File: config.mk
export PLATFORM = asap7
export DESIGN_NAME = bet_entry_ctrl_flat
export DESIGN_NICKNAME = d
export VERILOG_FILES = /design/src/rtl/bet_entry_pkg.sv /design/src/rtl/bet_entry_ctrl_if.sv /design/src/rtl/bet_entry_ctrl_debounce_sync.sv /design/src/rtl/bet_entry_ctrl.sv /design/src/flat_wrapper.sv
export SDC_FILE = /design/constraint.sdc
export NUM_CORES = 1
export LEC_CHECK = 0
export BUFFER_PORTS_ARGS = -buffer_cell BUFx4_ASAP7_75t_R
export CAP_MARGIN = 20
export CELL_PAD_IN_SITES_DETAIL_PLACEMENT = 1
export CELL_PAD_IN_SITES_GLOBAL_PLACEMENT = 1
export CORE_MARGIN = 1.5
export CORE_UTILIZATION = 52
export CORNER = BC
export CTS_BUF_LIST = BUFx16f_ASAP7_75t_R
export CTS_CLUSTER_DIAMETER = 40
export CTS_CLUSTER_SIZE = 28
export DETAILED_ROUTE_END_ITERATION = 8
export PLACE_DENSITY = 0.85
export SKIP_CTS_REPAIR_TIMING = 1
export SYNTH_ARGS = -nofsm -noshare
export SYNTH_HDL_FRONTEND = slang
export SYNTH_HIERARCHICAL = 1
export SYNTH_MINIMUM_KEEP_SIZE = 0
export SYNTH_SLANG_ARGS = --single-unit
File: constraint.sdc
# times in ps, capacitances in fF
create_clock -name clk -period 445 [get_ports clk]
set_input_delay 89 -clock clk [delete_from_list [all_inputs] [get_ports clk]]
set_output_delay 89 -clock clk [all_outputs]
set_load 0.5 [all_outputs]
File: src/rtl/bet_entry_pkg.sv
// Shared types and constants for the player-1 bet entry front-end.
package bet_entry_pkg;

  localparam int BET_W   = 6;
  // One extra bit so that pending + step never wraps before saturation.
  localparam int ARITH_W = BET_W + 1;

  // Step size indexed by the debounced sw_step code: 00=1, 01=2, 10=5, 11=10.
  localparam logic [3:0][3:0] STEP_LUT = {4'd10, 4'd5, 4'd2, 4'd1};

  typedef enum logic {
    EDIT   = 1'b0,
    LOCKED = 1'b1
  } bet_state_e;

  function automatic logic [ARITH_W-1:0] step_size(input logic [1:0] sel);
    return {3'b000, STEP_LUT[sel]};
  endfunction

endpackage

File: src/rtl/bet_entry_ctrl_if.sv
// Board-side signal bundle of the bet entry controller.
interface bet_entry_ctrl_if;
  import bet_entry_pkg::*;

  logic             btn_inc_n;
  logic             btn_dec_n;
  logic             btn_confirm_n;
  logic [1:0]       sw_step;
  logic [BET_W-1:0] bet_cap;
  logic             bet_lock;
  logic [BET_W-1:0] bet_pending;
  logic [BET_W-1:0] bet_datac;
  logic             bet_commit;
  logic             bet_locked;

  modport master (
    output btn_inc_n, btn_dec_n, btn_confirm_n, sw_step, bet_cap, bet_lock,
    input  bet_pending, bet_datac, bet_commit, bet_locked
  );

  modport slave (
    input  btn_inc_n, btn_dec_n, btn_confirm_n, sw_step, bet_cap, bet_lock,
    output bet_pending, bet_datac, bet_commit, bet_locked
  );

endinterface

File: src/rtl/bet_entry_ctrl_debounce_sync.sv
// Two-flop synchroniser followed by a stable-count debouncer.
// din is active-high; level starts released (0) and only moves after
// DEBOUNCE_CYCLES consecutive synchronised samples disagree with it.
module debounce_sync #(
  parameter int DEBOUNCE_CYCLES = 500000
) (
  input  logic clk,
  input  logic reset_n,
  input  logic din,
  output logic level,
  output logic rise
);

  localparam int CNT_W = $clog2(DEBOUNCE_CYCLES + 1);

  logic             sync1_q, sync2_q;
  logic             level_q, level_d;
  logic             rise_q, rise_d;
  logic [CNT_W-1:0] cnt_q, cnt_d;

  // Count disagreeing samples; any agreeing sample restarts the run.
  always_comb begin
    level_d = level_q;
    rise_d  = 1'b0;
    cnt_d   = '0;
    if (sync2_q != level_q) begin
      if (cnt_q == CNT_W'(DEBOUNCE_CYCLES - 1)) begin
        level_d = sync2_q;
        rise_d  = sync2_q;
      end else begin
        cnt_d = cnt_q + 1'b1;
      end
    end
  end

  // Synchroniser and debounce state.
  always_ff @(posedge clk or negedge reset_n) begin
    if (!reset_n) begin
      sync1_q <= 1'b0;
      sync2_q <= 1'b0;
      level_q <= 1'b0;
      rise_q  <= 1'b0;
      cnt_q   <= '0;
    end else begin
      sync1_q <= din;
      sync2_q <= sync1_q;
      level_q <= level_d;
      rise_q  <= rise_d;
      cnt_q   <= cnt_d;
    end
  end

  assign level = level_q;
  assign rise  = rise_q;

endmodule

File: src/rtl/bet_entry_ctrl.sv
// Player-1 bet entry: debounced up/down editing with auto-repeat and
// saturation, confirm-to-commit, and a lock while a round is in progress.
//
//   state  | meaning
//   EDIT   | steps, confirm and cap clamping are applied
//   LOCKED | betting closed; pending/committed values held, repeat idle
module bet_entry_ctrl
  import bet_entry_pkg::*;
#(
  parameter int DEBOUNCE_CYCLES = 500000,
  parameter int HOLD_CYCLES     = 25000000,
  parameter int REPEAT_CYCLES   = 5000000,
  parameter int MAX_BET         = 63
) (
  input  logic             clk,
  input  logic             reset_n,
  bet_entry_ctrl_if.slave  bus
);

  localparam int RPT_MAX = (HOLD_CYCLES > REPEAT_CYCLES) ? HOLD_CYCLES : REPEAT_CYCLES;
  localparam int RPT_W   = $clog2(RPT_MAX + 1);
  localparam logic [ARITH_W-1:0] MAX_BET_A = ARITH_W'(MAX_BET);

  // Index 0 is increment, index 1 is decrement.
  logic [1:0] btn_lvl, btn_rise;
  logic       conf_lvl_unused, conf_rise;
  logic [1:0] sw_lvl, sw_rise_unused;

  debounce_sync #(.DEBOUNCE_CYCLES(DEBOUNCE_CYCLES)) u_db_inc (
    .clk(clk), .reset_n(reset_n), .din(~bus.btn_inc_n),
    .level(btn_lvl[0]), .rise(btn_rise[0]));
  debounce_sync #(.DEBOUNCE_CYCLES(DEBOUNCE_CYCLES)) u_db_dec (
    .clk(clk), .reset_n(reset_n), .din(~bus.btn_dec_n),
    .level(btn_lvl[1]), .rise(btn_rise[1]));
  debounce_sync #(.DEBOUNCE_CYCLES(DEBOUNCE_CYCLES)) u_db_conf (
    .clk(clk), .reset_n(reset_n), .din(~bus.btn_confirm_n),
    .level(conf_lvl_unused), .rise(conf_rise));
  debounce_sync #(.DEBOUNCE_CYCLES(DEBOUNCE_CYCLES)) u_db_sw0 (
    .clk(clk), .reset_n(reset_n), .din(bus.sw_step[0]),
    .level(sw_lvl[0]), .rise(sw_rise_unused[0]));
  debounce_sync #(.DEBOUNCE_CYCLES(DEBOUNCE_CYCLES)) u_db_sw1 (
    .clk(clk), .reset_n(reset_n), .din(bus.sw_step[1]),
    .level(sw_lvl[1]), .rise(sw_rise_unused[1]));

  bet_state_e             state_q, state_d;
  logic [BET_W-1:0]       pending_q, pending_d;
  logic [BET_W-1:0]       datac_q, datac_d;
  logic                   commit_q, commit_d;
  logic [1:0][RPT_W-1:0]  rpt_cnt_q, rpt_cnt_d;
  logic [1:0]             rpt_act_q, rpt_act_d;
  logic [1:0]             fire;
  logic [ARITH_W-1:0]     cap_eff, step_amt, work;

  assign cap_eff  = ({1'b0, bus.bet_cap} > MAX_BET_A) ? MAX_BET_A : {1'b0, bus.bet_cap};
  assign step_amt = step_size(sw_lvl);

  // Auto-repeat: step on press, again after the hold time, then periodically.
  // A press is only armed while editing, so a button held through a lock
  // stays silent until it is released and pressed again.
  always_comb begin
    rpt_cnt_d = '0;
    rpt_act_d = '0;
    fire      = '0;
    for (int b = 0; b < 2; b++) begin
      if (state_q == EDIT && !bus.bet_lock && btn_lvl[b]) begin
        if (btn_rise[b]) begin
          fire[b]      = 1'b1;
          rpt_act_d[b] = 1'b1;
          rpt_cnt_d[b] = RPT_W'(HOLD_CYCLES - 1);
        end else if (rpt_act_q[b]) begin
          rpt_act_d[b] = 1'b1;
          if (rpt_cnt_q[b] == '0) begin
            fire[b]      = 1'b1;
            rpt_cnt_d[b] = RPT_W'(REPEAT_CYCLES - 1);
          end else begin
            rpt_cnt_d[b] = rpt_cnt_q[b] - 1'b1;
          end
        end
      end
    end
  end

  // FSM next state, saturating step arithmetic, commit and unlock reload.
  always_comb begin
    state_d   = state_q;
    pending_d = pending_q;
    datac_d   = datac_q;
    commit_d  = 1'b0;
    work      = {1'b0, pending_q};
    case (state_q)
      EDIT: begin
        if (bus.bet_lock) begin
          state_d = LOCKED;
        end else begin
          if (work > cap_eff) work = cap_eff;
          if (conf_rise) begin
            datac_d  = pending_q;
            commit_d = 1'b1;
          end
          if (fire[0] && !fire[1]) begin
            work = (work + step_amt > cap_eff) ? cap_eff : work + step_amt;
          end else if (fire[1] && !fire[0]) begin
            work = (work > step_amt) ? work - step_amt : '0;
          end
          pending_d = work[BET_W-1:0];
        end
      end
      LOCKED: begin
        if (!bus.bet_lock) begin
          state_d   = EDIT;
          pending_d = datac_q;
        end
      end
      default: state_d = EDIT;
    endcase
  end

  // Registered state and outputs.
  always_ff @(posedge clk or negedge reset_n) begin
    if (!reset_n) begin
      state_q   <= EDIT;
      pending_q <= '0;
      datac_q   <= '0;
      commit_q  <= 1'b0;
      rpt_cnt_q <= '0;
      rpt_act_q <= '0;
    end else begin
      state_q   <= state_d;
      pending_q <= pending_d;
      datac_q   <= datac_d;
      commit_q  <= commit_d;
      rpt_cnt_q <= rpt_cnt_d;
      rpt_act_q <= rpt_act_d;
    end
  end

  assign bus.bet_pending = pending_q;
  assign bus.bet_datac   = datac_q;
  assign bus.bet_commit  = commit_q;
  assign bus.bet_locked  = (state_q == LOCKED);

endmodule

File: src/flat_wrapper.sv
// flat-port wrapper written by rule: the top's interface ports become plain ports
module bet_entry_ctrl_flat import bet_entry_pkg::*;
#(
  parameter int DEBOUNCE_CYCLES = 500000,
  parameter int HOLD_CYCLES     = 25000000,
  parameter int REPEAT_CYCLES   = 5000000,
  parameter int MAX_BET         = 63
)
  (clk, reset_n, bus_btn_inc_n, bus_btn_dec_n, bus_btn_confirm_n, bus_sw_step, bus_bet_cap, bus_bet_lock, bus_bet_pending, bus_bet_datac, bus_bet_commit, bus_bet_locked);
  bet_entry_ctrl_if bus_i ();
  input  logic clk;
  input  logic reset_n;
  input wire logic [$bits(bus_i.btn_inc_n)-1:0] bus_btn_inc_n;
  input wire logic [$bits(bus_i.btn_dec_n)-1:0] bus_btn_dec_n;
  input wire logic [$bits(bus_i.btn_confirm_n)-1:0] bus_btn_confirm_n;
  input wire logic [$bits(bus_i.sw_step)-1:0] bus_sw_step;
  input wire logic [$bits(bus_i.bet_cap)-1:0] bus_bet_cap;
  input wire logic [$bits(bus_i.bet_lock)-1:0] bus_bet_lock;
  output wire logic [$bits(bus_i.bet_pending)-1:0] bus_bet_pending;
  output wire logic [$bits(bus_i.bet_datac)-1:0] bus_bet_datac;
  output wire logic [$bits(bus_i.bet_commit)-1:0] bus_bet_commit;
  output wire logic [$bits(bus_i.bet_locked)-1:0] bus_bet_locked;
  assign bus_i.btn_inc_n = bus_btn_inc_n;
  assign bus_i.btn_dec_n = bus_btn_dec_n;
  assign bus_i.btn_confirm_n = bus_btn_confirm_n;
  assign bus_i.sw_step = bus_sw_step;
  assign bus_i.bet_cap = bus_bet_cap;
  assign bus_i.bet_lock = bus_bet_lock;
  assign bus_bet_pending = bus_i.bet_pending;
  assign bus_bet_datac = bus_i.bet_datac;
  assign bus_bet_commit = bus_i.bet_commit;
  assign bus_bet_locked = bus_i.bet_locked;
  bet_entry_ctrl #(.DEBOUNCE_CYCLES(DEBOUNCE_CYCLES), .HOLD_CYCLES(HOLD_CYCLES), .REPEAT_CYCLES(REPEAT_CYCLES), .MAX_BET(MAX_BET)) u_core (.clk(clk), .reset_n(reset_n), .bus(bus_i));
endmodule
==> results.sh, run 1 <==
export IMPL_drcViolationCount=0
export IMPL_end_kind="register"
export IMPL_leakagePower_nw=85.1
export IMPL_cts_max_path_buffers=2
export IMPL_grt_pass1_vias=9068
export IMPL_rsz0062_at_grt="false"
export IMPL_first_pass_iters=4
export IMPL_start_kind="register"
export IMPL_p_clk_share_pct=53.6
export IMPL_r2r_setup_slack_ps=51
export IMPL_clockRootBuffer="BUFx16f"
export IMPL_slowest_delay_ps=69
export IMPL_total_power_mw=1.23
export IMPL_first_iter_violations=259
export IMPL_final_min_clock_period_ps=394
export IMPL_final_setup_skew_ps=5.24
export IMPL_ys_warn_count=38
export IMPL_power_density_nw_per_um2=7350
export IMPL_gp_congestion=0.582
export IMPL_synth_avg_cell_area_um2=0.151
export IMPL_p_int_mw=0.816
export IMPL_final_nets=1186
export IMPL_worst_slack_ps=50.6
export IMPL_power_switching_mw=0.413
export IMPL_clkLatencyLatePin_ps=49
export IMPL_clk_pin_slew_worst_paths_ps=13
export IMPL_path_max_fanout=9
export IMPL_worst_hold_path_type="register to register"
export IMPL_dp_hpwl_um=1940
export IMPL_p_comb_share_pct=16.0
export IMPL_die_w_um=19.9
export IMPL_setup_viol=0
export IMPL_initial_core_util_pct=52.5
export IMPL_slew_headroom_pct=15.8
export IMPL_dieArea_um2=395
export IMPL_r2r_start="u_core/bus.bet_pending[0]"
export IMPL_path_class="register to register"
export IMPL_core_area_um2=282
export IMPL_drive_gt1_share_pct=28.4
export IMPL_crit_end="u_core/bus.bet_pending[2]"
export IMPL_peakVddDrop_mv=4.68
export IMPL_wl_um=2710
export IMPL_num_vias=9596
export IMPL_crit_reg2reg_capture="u_core/bus.bet_pending[2]"
export IMPL_hold_ws_ps=27.1
export IMPL_slowest_stage="DFFASRHQNx1"
export IMPL_cts_tree="done"
export IMPL_place_ws_ps=21.7
export IMPL_htreeDepth=4
export IMPL_cts_sinks=179
export IMPL_p_sw_share_pct=33.6
export IMPL_num_rows=62
export IMPL_max_freq_mhz=2540
export IMPL_status="finished, final reports clean"
export IMPL_crit_chain="NOR3x1, AO221x1, AO21x1, AO221x1, AND4x1, OR5x1, AOI211x1, AOI211x1, OR3x2, OA211x2, OAI22x1"
export IMPL_worstPathRequired_ps=478
export IMPL_final_hold_violation_count=0
export IMPL_crit_start="u_core/bus.bet_pending[0]"
export IMPL_grt_max_degree=95
export IMPL_grt_ovfl_total=0
export IMPL_setup_tns_ps=0
export IMPL_avgRoutedWirePerCell_um=2.07
export IMPL_port_buffer_count=27
export IMPL_io_pins=28
export IMPL_ant_nets=0
export IMPL_netlist_area_um2=148
export IMPL_slew_viol_final=0
export IMPL_grt_pass1_wl_um=4450
export IMPL_synthCells=980
export IMPL_viasPerCell=7.34
export IMPL_finalCritPeriodShare_pct=88.6
export IMPL_p_seq_share_pct=30.4
export IMPL_cap_violations=0
export IMPL_n_antenna_cell=0
export IMPL_chipHeight_um=19.9
export IMPL_numCtsBuffers=17
export IMPL_syn2layout_area_growth_pct=13.0
export IMPL_reg2reg_depth=11
export IMPL_grtUsageTotal_pct=8.56
export IMPL_worstMarginPinSlew_ps=269
export IMPL_cp_arrival_ps=428
critical path, delay by kind of cell (launching register included):
kind	cells	cell delay, ps
DFF	1	69
AOI/OAI and AO/OA	7	186
and+or+nand+nor	4	119
metal layers:
metal  up-vias  wire (µm)  GRT usage, %
M6           0          0             0
M3         363       1420          18.1
M7           -          0             0
M2        5589       1070          19.8
M5           2         52          2.05
M4          44        160          1.70
M1        3598          -             -
layout by cell type (no fill, tap or decap), types with 22 or more instances in the layout:
master,count
OR2x2,41
OA21x2,56
XOR2x2,22
XNOR2x2,49
BUFx4,27
OR3x1,67
AND3x1,106
AND4x1,24
AND2x2,40
TIEHIx1,179
NAND2x1,79
AO21x1,31
DFFASRHQNx1,179
INVx1,76
registers in the layout, summed over array words and instances (netlist names), 2 cells and up:
name	flops
u_core/bus.bet_datac	6
u_core/bus.bet_pending	6
u_core/u_db_conf/cnt_q	19
u_core/u_db_sw1/cnt_q	19
u_core/u_db_sw0/cnt_q	19
u_core/rpt_act_q	2
u_core/u_db_dec/cnt_q	19
u_core/u_db_inc/cnt_q	19
u_core/rpt_cnt_q	50
worst min path at each step:
stage | cells after the start | start | slack, ps | end
after global placement | 1 | u_core/u_db_sw0/sync1_q | 31 | u_core/u_db_sw0/sync2_q
after floorplan | 1 | u_core/u_db_conf/sync1_q | 31 | u_core/u_db_conf/sync2_q
after detailed placement | 1 | u_core/u_db_conf/sync1_q | 31 | u_core/u_db_conf/sync2_q
after global routing | 1 | u_core/u_db_inc/sync1_q | 27 | u_core/u_db_inc/sync2_q
final | 1 | u_core/u_db_inc/sync1_q | 27 | u_core/u_db_inc/sync2_q
after CTS | 1 | u_core/u_db_sw0/sync1_q | 28 | u_core/u_db_sw0/sync2_q
stage by stage:
| stage | cells | area [µm²] | utilization (%) |
|---|---|---|---|
| floorplan | 1153 | 156 | - |
| global placement | 1276 | 159 | 56.5 |
| detailed placement | 1276 | 159 | 56.5 |
| CTS | 1308 | 167 | 59.3 |
| global route | 1308 | 167 | 59.3 |
| finish | 1308 | 167 | 59.3 |
area by class of cell:
cell class                      instances  area, µm²
Inverter                               77       3.43
Fill cell                            1928        115
Clock buffer                           17       5.45
Timing Repair Buffer                   34       3.43
Tie cell                              179       7.83
Clock inverter                         15       2.29
Sequential cell                       179       67.9
Multi-Input combinational cell        683       73.3
Tap cell                              124       3.62
power by group through the flow:
| stage | clock (mW) | combinational [mW] | sequential (mW) |
|---|---|---|---|
| after detailed placement | 0 | 0.195 | 0.382 |
| after CTS | 0.664 | 0.196 | 0.374 |
| after global placement | 0 | 0.194 | 0.381 |
| after floorplan | 0 | 0.170 | 0.375 |
| after global routing | 0.683 | 0.206 | 0.374 |
| final | 0.658 | 0.197 | 0.374 |
Power figures use the tool's default switching activity.
==> inputs of run 2 (changes only) <==
CORE_MARGIN = 2   (was 1.5)
==> run 2 against run 1 <==
Against the previous run: via count decreased by 0.95%; worst setup slack improved by 2.1 ps; clock-buffer cell count unchanged; design area increased by 0.41%; global-route usage decreased by 0.79 points; clock skew increased by 1.1 ps; hold slack improved by 1.3 ps; sequential power about the same; first-iteration DRC count increased by 2.7%; cell count decreased by 0.23%; largest cell class unchanged.
==> results.sh, run 2 (synthesis results as in run 1) <==
export IMPL_final_nets=1185
export IMPL_slowest_stage="DFFASRHQNx1"
export IMPL_setup_tns_ps=0
export IMPL_final_cell_mix="DFFASRHQNx1 (179), TIEHIx1 (179), AND3x1 (106)"
export IMPL_top_register="u_core/rpt_cnt_q"
export IMPL_final_setup_skew_ps=6.33
export IMPL_status="finished, final reports clean"
export IMPL_core_area_um2=277
export IMPL_finalCritPeriodShare_pct=88.2
export IMPL_end_kind="register"
export IMPL_die_w_um=20.9
export IMPL_drive_gt1_share_pct=28.3
export IMPL_grt_pass1_vias=9113
export IMPL_final_min_clock_period_ps=392
export IMPL_setup_viol=0
export IMPL_worst_hold_path_type="register to register"
export IMPL_clkLatencyLatePin_ps=49
export IMPL_drcViolationCount=0
export IMPL_dp_hpwl_um=1940
export IMPL_leakagePower_nw=85.2
export IMPL_power_density_nw_per_um2=7390
export IMPL_grtUsageTotal_pct=7.77
export IMPL_crit_chain="NOR3x1, AO221x1, AO21x1, AO21x1, OA21x2, FAx1, INVx1, MAJx2, AO21x1, AO21x1, OA211x2, OA211x2, OAI22x1"
export IMPL_cp_top_family="compound AO/OA/AOI/OAI gates"
export IMPL_grt_max_degree=63
export IMPL_syn2layout_area_growth_pct=13.5
export IMPL_cp_arrival_ps=426
export IMPL_htreeDepth=4
export IMPL_worstMarginPinSlew_ps=144
export IMPL_num_rows=61
export IMPL_largest_reg_flops=50
export IMPL_avgRoutedWirePerCell_um=2.10
export IMPL_num_vias=9505
export IMPL_path_max_fanout=9
export IMPL_grt_pass1_wl_um=4520
export IMPL_rsz0062_at_grt="false"
export IMPL_place_ws_ps=23.4
export IMPL_port_buffer_count=27
export IMPL_path_common_cell="AO21x1"
export IMPL_worst_slack_ps=52.7
export IMPL_cts_tree="done"
export IMPL_place_inst=1273
export IMPL_slew_headroom_pct=54.9
export IMPL_cap_violations=0
export IMPL_worstPathRequired_ps=479
export IMPL_final_hold_violation_count=0
export IMPL_chipHeight_um=20.9
export IMPL_path_class="register to register"
export IMPL_peakVddDrop_mv=5.01
export IMPL_initial_core_util_pct=53.5
export IMPL_clk_pin_slew_worst_paths_ps=11
export IMPL_first_pass_iters=4
export IMPL_total_power_mw=1.24
export IMPL_viasPerCell=7.28
export IMPL_hold_ws_ps=28.4
export IMPL_dieArea_um2=435
export IMPL_fin_util_pct=60.7
export IMPL_clockRootBuffer="BUFx16f"
export IMPL_start_kind="register"
export IMPL_cts_max_path_buffers=2
export IMPL_slew_viol_final=0
export IMPL_final_cells=1305
export IMPL_numCtsBuffers=17
export IMPL_n_antenna_cell=0
export IMPL_grt_ovfl_total=0
export IMPL_first_iter_violations=266
export IMPL_crit_buf_inv=1
export IMPL_io_pins=28
export IMPL_stdcell_area_um2=168
export IMPL_ant_nets=0
export IMPL_max_freq_mhz=2550
export IMPL_slowest_delay_ps=67
export IMPL_gp_congestion=0.564
export IMPL_cts_sinks=179
export IMPL_place_area_um2=159
export IMPL_wl_um=2750
[run 2: area by class of cell]
| type | count | area (µm²) |
|---|---|---|
| clock buffers | 17 | 5.45 |
| clock inverters | 15 | 3.12 |
| fillers | 1904 | 109 |
| inverters | 77 | 3.43 |
| multi-input cells | 683 | 73.3 |
| flip-flops and latches | 179 | 67.9 |
| well taps | 122 | 3.56 |
| tie cells | 179 | 7.83 |
| repair buffers | 33 | 3.34 |
[run 2: final timing paths]
check,start,endpoint,slack (ps),depth (start not counted)
worst max-delay path,u_core/bus.bet_pending[0],u_core/bus.bet_pending[2],53,13
worst min-delay path,u_core/u_db_inc/sync1_q,u_core/u_db_inc/sync2_q,28,1
worst max register to register,u_core/bus.bet_pending[0],u_core/bus.bet_pending[2],53,13
worst min register to register,u_core/u_db_inc/sync1_q,u_core/u_db_inc/sync2_q,28,1
max in group asynchronous,reset_n,u_core/u_db_sw0/level,289,2
min in group asynchronous,reset_n,u_core/u_db_inc/cnt_q[0],60,1
[run 2: routing by layer]
metal  part of all wire, %  vias to the layer above  global-route usage (%)  wire length [µm]
M1                       -                     3596                       -                 -
M6                       0                        0                       0                 0
M5                     1.7                        0                    1.66                48
M7                       0                        -                       0                 0
M3                      53                      332                    16.5              1450
M4                     6.2                       36                    1.65               170
M2                      39                     5541                    18.0              1070
[run 2: power by group]
group / internal (mW) / switching [mW]
registers: 0.359 / 0.0149
logic: 0.0831 / 0.113
clock network: 0.377 / 0.294
total: 0.819 / 0.422
==> inputs of run 3 (changes only) <==
RECOVER_POWER = 100   (was default)
==> run 3 against run 2 <==
Against the previous run: fmax barely moved; highest routed layer unchanged; clock-buffer cell count is the same; utilization down 0.095 points; non-clock buffer count stayed put; global-route usage unchanged; worst setup slack worse by 0.16 ps; largest power group unchanged; cell count unchanged; flip-flop and latch count stayed put; register-to-register slack about the same; die area did not move.
==> results.sh, run 3 (synthesis results as in run 1) <==
export IMPL_status="finished, final reports clean"
export IMPL_htreeDepth=4
export IMPL_place_area_um2=159
export IMPL_end_kind="register"
export IMPL_hold_end="u_core/u_db_inc/sync2_q"
export IMPL_r2r_setup_slack_ps=53
export IMPL_crit_chain="NOR3x1, AO221x1, AO21x1, AO21x1, OA21x2, FAx1, INVx1, MAJx2, AO21x1, AO21x1, OA211x2, OA211x2, OAI22x1"
export IMPL_grt_pass1_wl_um=4520
export IMPL_largest_reg_flops=50
export IMPL_cp_arrival_ps=427
export IMPL_leakagePower_nw=84.7
export IMPL_peakVddDrop_mv=4.76
export IMPL_gp_congestion=0.564
export IMPL_power_switching_mw=0.423
export IMPL_drive_gt1_share_pct=27.8
export IMPL_p_int_mw=0.818
export IMPL_place_ws_ps=23.4
export IMPL_hold_depth=1
export IMPL_worstPathRequired_ps=479
export IMPL_viasPerCell=7.29
export IMPL_grt_pass1_vias=9113
export IMPL_num_fill_cells=1902
export IMPL_power_density_nw_per_um2=7400
export IMPL_p_seq_share_pct=30.1
export IMPL_grtUsageTotal_pct=7.77
export IMPL_wl_um=2750
export IMPL_wl_m3_um=1450
export IMPL_clockRootBuffer="BUFx16f"
export IMPL_clk_pin_slew_worst_paths_ps=11
export IMPL_num_vias=9516
export IMPL_dp_hpwl_um=1940
export IMPL_path_class="register to register"
export IMPL_slew_viol_final=0
export IMPL_cts_sinks=179
export IMPL_cts_tree="done"
export IMPL_worst_slack_ps=52.5
export IMPL_max_freq_mhz=2550
export IMPL_final_nets=1185
export IMPL_avgRoutedWirePerCell_um=2.11
export IMPL_n_antenna_cell=0
export IMPL_cap_violations=0
export IMPL_num_rows=61
export IMPL_drcViolationCount=0
export IMPL_die_w_um=20.9
export IMPL_first_iter_violations=245
export IMPL_final_cell_mix="DFFASRHQNx1 (179), TIEHIx1 (179), AND3x1 (107)"
export IMPL_cp_top_family="compound AO/OA/AOI/OAI gates"
export IMPL_p_clk_share_pct=54.1
export IMPL_cts_max_path_buffers=2
export IMPL_numCtsBuffers=17
export IMPL_dr_wl_m4_um=173
export IMPL_grt_ovfl_total=0
export IMPL_hold_ws_ps=28.6
export IMPL_reg2reg_depth=13
export IMPL_worst_hold_path_type="register to register"
export IMPL_crit_buf_inv=1
export IMPL_setup_viol=0
export IMPL_slew_headroom_pct=30.1
export IMPL_io_pins=28
export IMPL_core_area_um2=277
export IMPL_worstMarginPinSlew_ps=224
export IMPL_crit_reg2reg_capture="u_core/bus.bet_pending[2]"
export IMPL_clkLatencyLatePin_ps=49
export IMPL_r2r_start="u_core/bus.bet_pending[0]"
export IMPL_wl_m2_um=1080
export IMPL_min_delay_start="u_core/u_db_inc/sync1_q"
export IMPL_path_common_cell="AO21x1"
export IMPL_grt_max_degree=63
export IMPL_port_buffer_count=27
export IMPL_final_min_clock_period_ps=392
export IMPL_stdcell_area_um2=168
export IMPL_first_pass_iters=4
export IMPL_top_register="u_core/rpt_cnt_q"
export IMPL_final_setup_skew_ps=6.24
export IMPL_initial_core_util_pct=53.5
export IMPL_syn2layout_area_growth_pct=13.3
export IMPL_rsz0062_at_grt="false"
export IMPL_dieArea_um2=435
export IMPL_ant_nets=0
export IMPL_final_hold_violation_count=0
export IMPL_start_kind="register"
export IMPL_slowest_stage="DFFASRHQNx1"
export IMPL_chipHeight_um=20.9
export IMPL_finalCritPeriodShare_pct=88.2
export IMPL_p_sw_share_pct=34.1
export IMPL_path_max_fanout=9
export IMPL_p_comb_share_pct=15.8
export IMPL_setup_tns_ps=0
export IMPL_slowest_delay_ps=67
## run 3: changes by cell type in the layout (fill, tap and decap cells not counted), moves of 2 or more
cell and delta:
BUFx2 +6, BUFx3 -3, OR4x2 -5, OR4x1 +5
BUFx4 -2
## run 3: layer usage
layer / part of all wire, % / global-route usage, % / up-vias
M7: 0 / 0 / -
M6: 0 / 0 / 0
M5: 1.7 / 1.66 / 0
M4: 6.3 / 1.65 / 43
M3: 53 / 16.5 / 351
M2: 39 / 18.0 / 5526
M1: - / - / 3596
## run 3: how the worst max path moves through the flow
stage,start,depth (start not counted),to
2_1_floorplan,bus_bet_cap[2],15,u_core/bus.bet_pending[2]
3_3_place_gp,bus_bet_cap[3],12,u_core/bus.bet_pending[2]
3_5_place_dp,bus_bet_cap[3],12,u_core/bus.bet_pending[2]
4_1_cts,u_core/bus.bet_pending[0],13,u_core/bus.bet_pending[2]
5_1_grt,u_core/bus.bet_pending[0],13,u_core/bus.bet_pending[2]
6_report,u_core/bus.bet_pending[0],13,u_core/bus.bet_pending[2]
## run 3: power groups by stage
stage | logic, mW | clock network (mW) | registers (mW)
floorplan | 0.170 | 0 | 0.375
global placement | 0.193 | 0 | 0.381
detailed placement | 0.194 | 0 | 0.381
CTS | 0.195 | 0.678 | 0.374
global route | 0.205 | 0.697 | 0.374
finish | 0.196 | 0.672 | 0.374
## run 3: through the flow
step,utilization (%),total power [mW],cells
after global placement,57.6,0.574,1273
final,60.6,1.24,1305
after global routing,60.6,1.28,1305
after detailed placement,57.6,0.576,1273
after floorplan,-,0.545,1153
after CTS,60.7,1.25,1305
## run 3: cell type report
| cell class | count | area (µm²) | share of cell area (%) |
|---|---|---|---|
| Multi-Input combinational cell | 683 | 73.2 | 43.7 |
| Clock inverter | 15 | 3.12 | 1.86 |
| Tap cell | 122 | 3.56 | 2.12 |
| Tie cell | 179 | 7.83 | 4.67 |
| Clock buffer | 17 | 5.45 | 3.25 |
| Inverter | 77 | 3.43 | 2.04 |
| Timing Repair Buffer | 33 | 3.16 | 1.89 |
| Sequential cell | 179 | 67.9 | 40.5 |
